File: src/rtl/i386_bus_master.sv
// i386-style bus-cycle master: T1/T2 cycles with READY wait states, NA address pipelining,
// BS16 splitting of 32-bit cycles onto a 16-bit bus, and abort of stuck cycles after TIMEOUT T2 states.
module i386_bus_master #(
    parameter int ADDR_W  = 30,
    parameter int DATA_W  = 32,
    parameter int TIMEOUT = 255,
    parameter bit PIPE_EN = 1'b1
) (
    input  logic                  CLK2,
    input  logic                  RESET,
    input  logic                  req_valid,
    output logic                  req_ready,
    input  logic                  req_write,
    input  logic                  req_mio,
    input  logic                  req_dc,
    input  logic                  req_lock,
    input  logic [ADDR_W-1:0]     req_addr,
    input  logic [DATA_W/8-1:0]   req_be,
    input  logic [DATA_W-1:0]     req_wdata,
    output logic                  rsp_valid,
    output logic [DATA_W-1:0]     rsp_rdata,
    output logic                  rsp_err,
    output logic [ADDR_W-1:0]     A,
    output logic [DATA_W/8-1:0]   BE,
    output logic [DATA_W-1:0]     D_out,
    output logic                  D_oe,
    input  logic [DATA_W-1:0]     D_in,
    output logic                  WR,
    output logic                  DC,
    output logic                  MIO,
    output logic                  LOCK,
    output logic                  ADS,
    input  logic                  READY,
    input  logic                  NA,
    input  logic                  BS16
);
    localparam int BE_W = DATA_W / 8;
    localparam int HB   = BE_W / 2;
    localparam int HD   = DATA_W / 2;
    localparam logic [7:0] TMO_LAST = 8'(TIMEOUT - 1);

    typedef enum logic [1:0] {S_IDLE, S_T1, S_T2, S_T2P} state_t;
    state_t r_state, w_state_n;

    logic [ADDR_W-1:0] r_A;
    logic [BE_W-1:0]   r_BE;
    logic              r_WR, r_DC, r_MIO, r_ADS, r_LOCK, r_D_oe;
    logic [7:0]        r_cnt;
    logic              r_split;
    logic              r_cur_write, r_cur_lock, r_nxt_write, r_nxt_lock;
    logic [DATA_W-1:0] r_cur_wdata, r_nxt_wdata;
    logic [HD-1:0]     r_lo;
    logic              r_rsp_valid, r_rsp_err;
    logic [DATA_W-1:0] r_rsp_rdata;

    logic              w_in_t2, w_accept, w_split, w_done, w_tmo, w_end, w_promote;
    logic              w_load_cur, w_load_nxt, w_pipe_ok;
    logic [BE_W-1:0]   w_cur_be;
    logic              w_ads_n, w_doe_n, w_lock_n;
    logic [7:0]        w_cnt_n;

    // Outside T2P the BE pins always carry the current cycle's enables.
    assign w_cur_be   = ~r_BE;
    assign w_in_t2    = (r_state == S_T2) || (r_state == S_T2P);
    // Splits are only taken from T2; in T2P the pins already hold the pipelined cycle.
    assign w_split    = (DATA_W == 32) && (r_state == S_T2) && !READY && !BS16 && !r_split
                        && (|w_cur_be[HB-1:0]) && (|w_cur_be[BE_W-1:HB]);
    assign w_done     = w_in_t2 && !READY && !w_split;
    assign w_tmo      = w_in_t2 && READY && (r_cnt == TMO_LAST);
    assign w_end      = w_done || w_tmo;
    assign w_promote  = (r_state == S_T2P) && w_end;
    assign w_pipe_ok  = PIPE_EN && (r_state == S_T2) && !NA && !r_split && !w_split;
    assign req_ready  = !RESET && ((r_state == S_IDLE) || w_pipe_ok);
    assign w_accept   = req_valid && req_ready;
    assign w_load_cur = w_accept && ((r_state == S_IDLE) || w_end);
    assign w_load_nxt = w_accept && !w_load_cur;

    always_comb begin
        w_state_n = r_state;
        w_ads_n   = 1'b1;
        w_doe_n   = r_D_oe;
        w_lock_n  = r_LOCK;
        w_cnt_n   = 8'd0;
        case (r_state)
            S_IDLE: if (w_accept) w_state_n = S_T1;
            S_T1: begin
                w_state_n = S_T2;
                w_doe_n   = r_cur_write;
            end
            S_T2: begin
                if (w_split)       w_state_n = S_T1;
                else if (w_accept) w_state_n = w_end ? S_T1 : S_T2P;
                else if (w_end)    w_state_n = S_IDLE;
            end
            S_T2P:   if (w_end) w_state_n = S_T2;
            default: w_state_n = S_IDLE;
        endcase
        if (w_accept || w_split) w_ads_n = 1'b0;
        if (w_promote)                w_doe_n = r_nxt_write;
        else if (w_end || w_split)    w_doe_n = 1'b0;
        if (w_in_t2 && !w_end && !w_split) w_cnt_n = r_cnt + 8'd1;
        if (w_end && !r_cur_lock)                 w_lock_n = 1'b1;
        if ((r_state == S_IDLE) && !req_valid)    w_lock_n = 1'b1;
        if (w_accept && req_lock)                 w_lock_n = 1'b0;
    end

    always_ff @(posedge CLK2 or posedge RESET) begin
        if (RESET) begin
            r_state     <= S_IDLE;
            r_A         <= '0;
            r_BE        <= '1;
            r_WR        <= 1'b0;
            r_DC        <= 1'b0;
            r_MIO       <= 1'b0;
            r_ADS       <= 1'b1;
            r_LOCK      <= 1'b1;
            r_D_oe      <= 1'b0;
            r_cnt       <= 8'd0;
            r_split     <= 1'b0;
            r_cur_write <= 1'b0;
            r_cur_lock  <= 1'b0;
            r_nxt_write <= 1'b0;
            r_nxt_lock  <= 1'b0;
            r_rsp_valid <= 1'b0;
            r_rsp_err   <= 1'b0;
            r_rsp_rdata <= '0;
        end else begin
            r_state     <= w_state_n;
            r_ADS       <= w_ads_n;
            r_LOCK      <= w_lock_n;
            r_D_oe      <= w_doe_n;
            r_cnt       <= w_cnt_n;
            r_rsp_valid <= w_end;
            r_rsp_err   <= w_tmo;
            r_rsp_rdata <= '0;
            if (w_done && !r_cur_write)
                r_rsp_rdata <= r_split ? {D_in[DATA_W-1:HD], r_lo} : D_in;
            if (w_split) begin
                r_split <= 1'b1;
                r_BE    <= {~w_cur_be[BE_W-1:HB], {HB{1'b1}}};
            end else if (w_end) begin
                r_split <= 1'b0;
            end
            if (w_accept) begin
                r_A   <= req_addr;
                r_BE  <= ~req_be;
                r_WR  <= req_write;
                r_DC  <= req_dc;
                r_MIO <= req_mio;
            end
            if (w_load_cur) begin
                r_cur_write <= req_write;
                r_cur_lock  <= req_lock;
            end else if (w_load_nxt) begin
                r_nxt_write <= req_write;
                r_nxt_lock  <= req_lock;
            end else if (w_promote) begin
                r_cur_write <= r_nxt_write;
                r_cur_lock  <= r_nxt_lock;
            end
        end
    end

    always_ff @(posedge CLK2) begin
        if (w_load_cur)      r_cur_wdata <= req_wdata;
        else if (w_promote)  r_cur_wdata <= r_nxt_wdata;
        if (w_load_nxt)      r_nxt_wdata <= req_wdata;
        if (w_split)         r_lo        <= D_in[HD-1:0];
    end

    assign A         = r_A;
    assign BE        = r_BE;
    assign WR        = r_WR;
    assign DC        = r_DC;
    assign MIO       = r_MIO;
    assign ADS       = r_ADS;
    assign LOCK      = r_LOCK;
    assign D_oe      = r_D_oe;
    assign D_out     = r_cur_wdata;
    assign rsp_valid = r_rsp_valid;
    assign rsp_err   = r_rsp_err;
    assign rsp_rdata = r_rsp_rdata;
endmodule

File: config.mk
export PLATFORM = ihp-sg13g2
export DESIGN_NAME = i386_bus_master
export DESIGN_NICKNAME = d
export VERILOG_FILES = /design/src/rtl/i386_bus_master.sv
export SDC_FILE = /design/constraint.sdc
export NUM_CORES = 1
export LEC_CHECK = 0
export ABC_AREA = 0
export BUFFER_PORTS_ARGS = -buffer_cell sg13g2_buf_4
export CORE_UTILIZATION = 25
export DETAILED_ROUTE_END_ITERATION = 16
export GPL_TIMING_DRIVEN = 0
export SYNTH_ARGS = -nofsm -noshare
export SYNTH_HDL_FRONTEND = slang
export SYNTH_SLANG_ARGS = --single-unit
File: constraint.sdc
create_clock -name CLK2 -period 4.5 [get_ports CLK2]
set_clock_uncertainty 0.15 [all_clocks]
set_input_delay 0.45 -clock CLK2 [delete_from_list [all_inputs] [get_ports CLK2]]
set_output_delay 0.45 -clock CLK2 [all_outputs]
set_load 0.005 [all_outputs]
==> reports/metrics.yaml, run 1 <==
grt_pass1_vias: 5648
clkPwrFrac: 0.264
layout-drive-gt1-share: 0.3088
grt_pass1_wl_mm: 44.45
cts_setup_buffers: 0
taps: 0
setup_viol: 0
ys_seq_area_frac: 0.6345
drc: 0
core_mm2: 0.05171
route.vias.total: 4906
combPwrFrac: 0.226
slew_violations: 0
regArea_mm2: 0.008279
cts_inserted_buffers: 49
required_ps: 4600
io_buffers: 214
routed_wl_mm: 29.92
fillers: 3205
fin_crit_ps: 2588
syn_inst: 546
vias_per_cell: 5.241
start_util: 0.2524
post_drt_wl_per_cell_um: 31.96
synth_seq_cells: 169
yosysWarnings: 1
start_kind: "flop"
relSlewSlack: 0.8724
synth_top_area_frac: 0.6345
cts_buffer_depth: 3
antenna_cells: 0
holdBufCountCts: 0
violations: "max-fanout violations"
antenna_found_initial: 0
place_area_mm2: 0.01701
fin_nets: 1037
pre_cts_ws_ps: 1792
first_pass_iters: 4
gr-total-overflow: 0
cts_tree: "done"
drtIter0Drc: 154
die-area_mm2: 0.06941
tightest_slew_ps: 320.0
pwr-share-seq: 0.509
drv_fanout: 1
dp.cells: 878
power_switching_share: 0.1996
syn_area_per_cell_um2: 23.90
dp_hpwl_mm: 23.77
max_freq_ghz: 0.3864
power_switching_mw: 1.189
ir_worst_vdd_uv: 5903
pin_count: 215
synth_common_cells: "dfrbpq_1 (169), mux2_1 (124), and2_1 (39)"
crit_type: "reg -> reg"
synth_top_area_cell: "dfrbpq_1"
path_clk_slew_ps: 30
cts_root_buffer: "buf_8"
grt_max_degree: 17
power_mw: 5.960
leakagePower_nw: 2227
whs_ps: 75.93
hold_violations: 0
die_x_um: 263.5
synth_ff_type: "dfrbpq_1"
design_area_mm2: 0.01856
internal_power_mw: 4.768
netlist_area_mm2: 0.01305
rsz0062_at_grt: "no"
synth.most_common_cell: "dfrbpq_1"
area_delta_synth_final_pct: 42.27
maxCapViolCount: 0
insertion_delay_ps: 370
htreeDepth: 5
synth_cell_types: 32
post-route-util: 0.3590
die_h_um: 263.5
grtUsageTotal: 0.05760
multiInputGateArea_mm2: 0.004128
place_congestion: 0.5106
worstPathMaxFanout: 8
powerDensity_mw_per_mm2: 321.0
fin_ws_ps: 1912
timing.setup.tns_ps: 0
cts.sinks: 169
core.rowCount: 60
instances_no_fill: 936
hold_class: "in -> reg"
cts_resized: 0
arrival_ps: 2690
post-route-period-util: 0.5751
endpoint_kind: "flop"
ant_nets: 0
synth_area_leaders: "dfrbpq_1 (63%), mux2_1 (17%), and2_1 (2.7%), a21o_1 (1.7%), nor2_1 (1.6%)"
status: "complete, but fails checks"
-- layout make-up --
class                      instances  share of cell area
sequential                       169              0.4460
multi-input combinational        317              0.2223
timing repair buffer             253              0.1826
clock buffer                      49             0.08102
tie                               80             0.03127
buffer                            33             0.02658
inverter                          26            0.007623
clock inverter                     9            0.002639
-- worst max-delay path: stages (launching register included) --
cell and delay, ps:
dfrbpq_1 180, buf_8 80, buf_1 130, o21ai_1 150
nand3_1 100, buf_2 130, a21oi_2 90, buf_8 90
buf_1 200, nor2b_1 190, buf_8 100, buf_1 270
buf_16 160, buf_1 230, mux2_1 220
-- routing by layer --
metal | GRT usage | share of wire | wire, um
Metal5 | 0 | 0 | 0
Metal4 | 0 | 0.0040 | 120
Metal3 | 0.09950 | 0.48 | 14220
Metal2 | 0.1339 | 0.52 | 15580
-- path summary, 6_finish.rpt --
check / startpoint / end / slack, ps / cells after the start
max: r_split$_DFFE_PP0P_ / D_out[11]$_DFFE_PP_ / 1910 / 14
min: D_in[24] / rsp_rdata[24]$_DFF_PP0_ / 80 / 2
max reg2reg: r_split$_DFFE_PP0P_ / D_out[11]$_DFFE_PP_ / 1910 / 14
min reg2reg: D_oe$_DFFE_PP0P_ / D_oe$_DFFE_PP0P_ / 150 / 2
max in group asynchronous: RESET / rsp_rdata[23]$_DFF_PP0_ / 2960 / 7
min in group asynchronous: RESET / r_split$_DFFE_PP0P_ / 290 / 3
-- placed cells by master (no fill, tap or decap) --
master and instances:
or2_1 1, buf_8 37, or4_1 1, o21ai_1 6, a21oi_2 1, dfrbpq_1 169
buf_16 20, a21o_1 17, nor3_2 1, nor2_1 29, buf_1 50, nand3b_1 16
mux2_1 124, a22oi_1 2, buf_4 216, nor4_2 1, nand2_1 25, tiehi 80
inv_1 35, nor2b_1 2, and3_1 2, and4_1 2, and2_1 39, buf_2 12
nand3_1 18, xnor2_1 2, nand2b_1 1, a221oi_1 2, nand2_2 1, a21oi_1 18
xor2_1 5, nand4_1 1
-- sequential cells by signal (all words and copies together), names as in the netlist --
name	count
LOCK	1
r_cur_lock	1
D_out	32
r_lo	16
A	30
WR	1
r_state	2
r_cnt	8
rsp_rdata	32
r_split	1
DC	1
r_nxt_write	1
ADS	1
MIO	1
rsp_err	1
D_oe	1
BE	4
r_nxt_lock	1
rsp_valid	1
r_cur_write	1
r_nxt_wdata	32
-- power groups by stage --
stage	sequential (mW)	clock (mW)	combinational (mW)
2_1_floorplan	3.00	0	0.702
3_5_place_dp	3.06	0	1.37
6_report	3.04	1.58	1.35
4_1_cts	3.04	1.61	1.39
5_1_grt	3.09	1.68	1.48
3_3_place_gp	3.05	0	1.33
-- logic make-up (layout without fill, tap and decap cells) --
logic type                after synthesis  in the layout  synth area share
AOI/OAI and AO/OA                      46             46           0.03823
and+or+nand+nor                       140            140           0.09789
muxes                                 124            124            0.1724
xor gates and xnor gates                7              7          0.007786
buffers and inverters                  59            370           0.04867
DFF                                   169            169            0.6345
other                                   1             80         0.0005562
Power figures use the tool's default switching activity.
==> run 2: changes to the inputs <==
Clock period 4.5 ns to 2.3 ns, I/O delays scaled along.
==> reports/metrics.yaml, run 2 (synthesis results as in run 1) <==
status: "complete, but fails checks"
violations: "max-fanout violations"
drtIter0Drc: 166  # +7.8%
slew_violations: 0  # unchanged
dp.cells: 878  # unchanged
fin_nets: 1141  # +10%
rsz0062_at_grt: "no"
vias_per_cell: 5.148  # -1.8%
cts_inserted_buffers: 49  # unchanged
gr-total-overflow: 0  # unchanged
place_area_mm2: 0.01701  # unchanged
post-route-util: 0.3923  # +0.03326
first_pass_iters: 4  # unchanged
worstPathMaxFanout: 8  # unchanged
hold_violations: 0  # unchanged
cts.sinks: 169  # unchanged
internal_power_mw: 9.430  # +98%
leakagePower_nw: 2158  # -3.1%
power_mw: 11.80  # +98%
cpMostUsedCell: "buf_8"
power_switching_share: 0.2009  # +0.001384
pin_count: 215  # unchanged
cts_tree: "done"
tightest_slew_ps: 308.3  # -11.73 ps
ant_nets: 0  # unchanged
die_h_um: 263.5  # unchanged
place_congestion: 0.5106  # unchanged
taps: 0  # unchanged
slowest_delay_ps: 180  # -90 ps
max_freq_ghz: 0.4720  # +22%
arrival_ps: 2220  # -470 ps
start_kind: "flop"
post-route-period-util: 0.9211  # +0.3460
htreeDepth: 5  # unchanged
post_drt_wl_per_cell_um: 30.11  # -5.8%
instances_no_fill: 1040  # +11%
rr_endpoint: "D_out[5]$_DFFE_PP_"
core_mm2: 0.05171  # unchanged
antenna_found_initial: 0  # unchanged
path_clk_slew_ps: 30  # about the same
combPwrFrac: 0.235  # +0.009
worstHoldEndpoint: "r_split$_DFFE_PP0P_"
required_ps: 2400  # -2200 ps
r2r-start: "r_split$_DFFE_PP0P_"
crit_type: "reg -> reg"
worstRegToRegCells: 14  # unchanged
insertion_delay_ps: 370  # about the same
grt_pass1_vias: 6111  # +8.2%
die_x_um: 263.5  # unchanged
layout-drive-gt1-share: 0.2827  # -0.02607
relSlewSlack: 0.8771  # +0.004677
routed_wl_mm: 31.31  # +4.7%
crit_slowest_cell: "dfrbpq_1"
reg2reg_slack_ps: 180  # -1730 ps
cts_buffer_depth: 3  # unchanged
grt_max_degree: 17  # unchanged
final_cell_mix: "buf_4 (218), dfrbpq_1 (169), mux2_1 (124), dlygate4sd3_1 (104), tiehi (80)"
dp_hpwl_mm: 23.77  # unchanged
hold_class: "in -> reg"
drc: 0  # unchanged
setup_viol: 0  # unchanged
antenna_cells: 0  # unchanged
final_common_cell: "buf_4"
clkPwrFrac: 0.261  # -0.003
cp_cell_sequence: "buf_8 -> buf_1 -> o21ai_1 -> nand3_1 -> buf_2 -> a21oi_2 -> buf_8 -> buf_2 -> nor2b_2 -> buf_8 -> buf_4 -> buf_16 -> buf_4 -> mux2_1"
critPathTopFamily: "buffers and inverters"
power_switching_mw: 2.372  # +99%
hold_start: "READY"
endpoint_kind: "flop"
area_delta_synth_final_pct: 55.45
maxCapViolCount: 0  # unchanged
fin_crit_ps: 2119  # -469.3 ps
pwr-share-seq: 0.503  # -0.006
route.vias.total: 5354  # +9.1%
grtUsageTotal: 0.06020  # +0.002604
drv_fanout: 1  # unchanged
crit_buf_inv: 9  # unchanged
die-area_mm2: 0.06941  # unchanged
cts_root_buffer: "buf_8"
core.rowCount: 60  # unchanged
grt_pass1_wl_mm: 46.94  # +5.6%
ir_worst_vdd_uv: 7859  # +33%
hold_depth: 3  # +1
design_area_mm2: 0.02029  # +9.3%
start_util: 0.2524  # unchanged
powerDensity_mw_per_mm2: 581.9  # +81%
io_buffers: 214  # unchanged
==> run 2: metal layers <==
| metal | GRT usage | up-vias | routed length (um) |
|---|---|---|---|
| Metal3 | 0.1017 | 26 | 14500 |
| Metal4 | 0 | 0 | 105 |
| Metal1 | - | 2898 | - |
| Metal2 | 0.1429 | 2430 | 16710 |
| Metal5 | 0 | - | 0 |
==> run 2: metrics by stage <==
step                      setup TNS (ps)  hold WS, ps  setup slack, ps
final                                  0        31.63            181.4
after global routing                   0        15.17            8.869
after CTS                              0      0.06428            50.08
after detailed placement           -2562        144.1           -324.0
after global placement            -48590        144.5           -577.9
after floorplan                        0        127.8            174.0
==> run 2: how the worst max path moves through the flow <==
stage / from / end / cells past startpoint / slack [ps]
3_3_place_gp: RESET / A[19]$_DFFE_PP0P_ / 2 / -580
3_5_place_dp: r_split$_DFFE_PP0P_ / D_out[5]$_DFFE_PP_ / 14 / -320
4_1_cts: r_split$_DFFE_PP0P_ / D_out[11]$_DFFE_PP_ / 14 / 50
6_report: r_split$_DFFE_PP0P_ / D_out[5]$_DFFE_PP_ / 14 / 180
2_1_floorplan: RESET / ADS$_DFF_PP1_ / 1 / 170
5_1_grt: r_split$_DFFE_PP0P_ / D_out[15]$_DFFE_PP_ / 14 / 9
==> run 2: power groups by stage <==
stage | logic, mW | registers, mW | clock network [mW]
3_5_place_dp | 2.69 | 5.98 | 0
3_3_place_gp | 2.61 | 5.97 | 0
6_report | 2.78 | 5.94 | 3.08
2_1_floorplan | 1.37 | 5.88 | 0
4_1_cts | 2.83 | 5.95 | 3.15
5_1_grt | 3.04 | 6.04 | 3.29
==> run 2: worst min-delay path: stages <==
cell	delay (ps)
buf_4	70
a21oi_1	130
o21ai_1	70
==> run 2: area by class of cell <==
| type | instances | area [um^2] |
|---|---|---|
| Tie cell | 80 | 580.6 |
| Multi-Input combinational cell | 317 | 4131 |
| Fill cell | 3084 | 31430 |
| Timing Repair Buffer | 357 | 5106 |
| Inverter | 26 | 141.5 |
| Clock buffer | 49 | 1504 |
| Buffer | 33 | 493.5 |
| Sequential cell | 169 | 8279 |
| Clock inverter | 9 | 48.99 |
==> run 2: repair_timing <==
item | in CTS | in global routing
hold buffers | 103 | 1
setup endpoints to repair | 10 | 9
gates resized for setup | 4 | 3
endpoints found under the hold margin | 155 | 1
setup buffers | 0 | 0
==> run 3: changes to the inputs <==
==> constraint.sdc (replaced) <==
create_clock -name CLK2 -period 2.3 [get_ports CLK2]
set_clock_uncertainty 0.15 [all_clocks]
set_input_delay 0.46 -clock CLK2 [delete_from_list [all_inputs] [get_ports CLK2]]
set_output_delay 0.46 -clock CLK2 [all_outputs]
set_load 0.005 [all_outputs]
==> reports/metrics.yaml, run 3 (synthesis results as in run 1) <==
setup_viol: 0  # unchanged
route.vias.total: 4901  # -8.5%
regArea_mm2: 0.008279  # unchanged
drtIter0Drc: 153  # -7.8%
post-route-period-util: 0.9393  # +0.01817
worstHoldEndpoint: "rsp_rdata[22]$_DFF_PP0_"
antenna_cells: 0  # unchanged
htreeDepth: 5  # unchanged
cts_root_buffer: "buf_8"
vias_per_cell: 5.219  # +1.4%
place_area_mm2: 0.01702  # about the same
taps: 0  # unchanged
insertion_delay_ps: 370  # about the same
first_pass_iters: 4  # unchanged
arrival_ps: 1550  # -670 ps
slew_violations: 0  # unchanged
worstPathMaxFanout: 8  # unchanged
hold_start: "D_in[22]"
grtUsageTotal: 0.05628  # -0.003927
maxCapViolCount: 0  # unchanged
hold_depth: 2  # -1
relSlewSlack: 0.8893  # +0.01220
drv_fanout: 1  # unchanged
fin_ws_ps: 139.6  # -41.79 ps
routed_wl_mm: 29.42  # -6.0%
hold_class: "in -> reg"
grt_max_degree: 17  # unchanged
instances_no_fill: 939  # -9.7%
holdBufCountCts: 0  # -100%
die_x_um: 263.5  # unchanged
cts_inserted_buffers: 49  # unchanged
die-area_mm2: 0.06941  # unchanged
reg2reg_slack_ps: 210  # +30 ps
drc: 0  # unchanged
antenna_found_initial: 0  # unchanged
multiInputGateArea_mm2: 0.004135  # about the same
hold_violations: 0  # unchanged
pre_cts_ws_ps: -487.1  # -163.1 ps
powerDensity_mw_per_mm2: 626.3  # +7.6%
dp_hpwl_mm: 23.73  # -0.19%
rsz0062_at_grt: "no"
post_drt_wl_per_cell_um: 31.33  # +4.1%
status: "complete, but fails checks"
gr-total-overflow: 0  # unchanged
die_h_um: 263.5  # unchanged
ir_worst_vdd_uv: 8024  # +2.1%
cts_buffer_depth: 3  # unchanged
fillers: 3159  # +2.4%
grt_pass1_wl_mm: 43.58  # -7.1%
r2r-start: "r_split$_DFFE_PP0P_"
final_cell_mix: "buf_4 (219), dfrbpq_1 (169), mux2_1 (124), tiehi (80), buf_1 (46)"
timing.setup.tns_ps: 0  # unchanged
design_area_mm2: 0.01862  # -8.2%
max_freq_ghz: 0.4629  # -1.9%
endpoint_kind: "primary output"
layout-drive-gt1-share: 0.3184  # +0.03573
cts.sinks: 169  # unchanged
pin_count: 215  # unchanged
place_congestion: 0.5106  # unchanged
dp.cells: 879  # +0.11%
area_delta_synth_final_pct: 42.73
start_kind: "flop"
core.rowCount: 60  # unchanged
fin_crit_ps: 2160  # +41.79 ps
whs_ps: 89.81  # +58.18 ps
path_clk_slew_ps: 30  # about the same
start_util: 0.2524  # unchanged
leakagePower_nw: 2233  # +3.5%
ant_nets: 0  # unchanged
violations: "max-fanout violations"
final_common_cell: "buf_4"
grt_pass1_vias: 5636  # -7.8%
core_mm2: 0.05171  # unchanged
tightest_slew_ps: 277.7  # -30.59 ps
worstRegToRegCells: 14  # unchanged
io_buffers: 214  # unchanged
crit_type: "reg -> out"
rr_endpoint: "r_cur_write$_DFFE_PP0P_"
required_ps: 1690  # -710 ps
fin_nets: 1040  # -8.9%
cts_tree: "done"
run 3: layer usage:
metal	routed length [um]	track usage
Metal4	94	0
Metal3	14140	0.09838
Metal2	15180	0.1293
Metal5	0	0
run 3: area by class of cell:
cell class / count / area share
buffer: 33 / 0.02650
clock buffer: 49 / 0.08076
clock inverter: 9 / 0.002630
inverter: 26 / 0.007696
multi-input combinational: 317 / 0.2220
sequential: 169 / 0.4445
tie: 80 / 0.03117
timing repair buffer: 256 / 0.1847
run 3: where the power goes:
group	total, mW	internal (mW)	switching [mW]
sequential	5.93	5.55	0.381
clock	3.07	2.07	0.991
combinational	2.66	1.72	0.947
total	11.7	9.34	2.32
run 3: repair_timing:
item / 4_1_cts / 5_1_grt
setup endpoints to repair: 11 / 24
setup buffers: 1 / 1
resized for setup: 6 / 6
pin swaps: 1 / 1
run 3: how the worst max path moves through the flow:
stage,from,to,slack [ps],cells past startpoint
2_1_floorplan,BS16,req_ready,620,4
6_report,r_split$_DFFE_PP0P_,req_ready,140,9
5_1_grt,r_split$_DFFE_PP0P_,r_cur_write$_DFFE_PP0P_,30,14
4_1_cts,r_split$_DFFE_PP0P_,r_cur_write$_DFFE_PP0P_,7,14
3_5_place_dp,NA,r_cur_write$_DFFE_PP0P_,-490,13
3_3_place_gp,RESET,A[18]$_DFFE_PP0P_,250,2
run 3: metrics by stage:
stage,util,power (mW)
floorplan,-,7.244
global placement,0.3235,8.572
detailed placement,0.3292,8.679
CTS,0.3597,11.80
global route,0.3602,12.22
finish,0.3602,11.66
run 3: worst max-delay path: stages (launching register included):
cell,delay (ps)
dfrbpq_1,180
buf_8,80
buf_2,110
or2_1,140
nor4_2,170
nand2_2,90
buf_1,120
buf_4,130
and3_1,90
buf_4,80
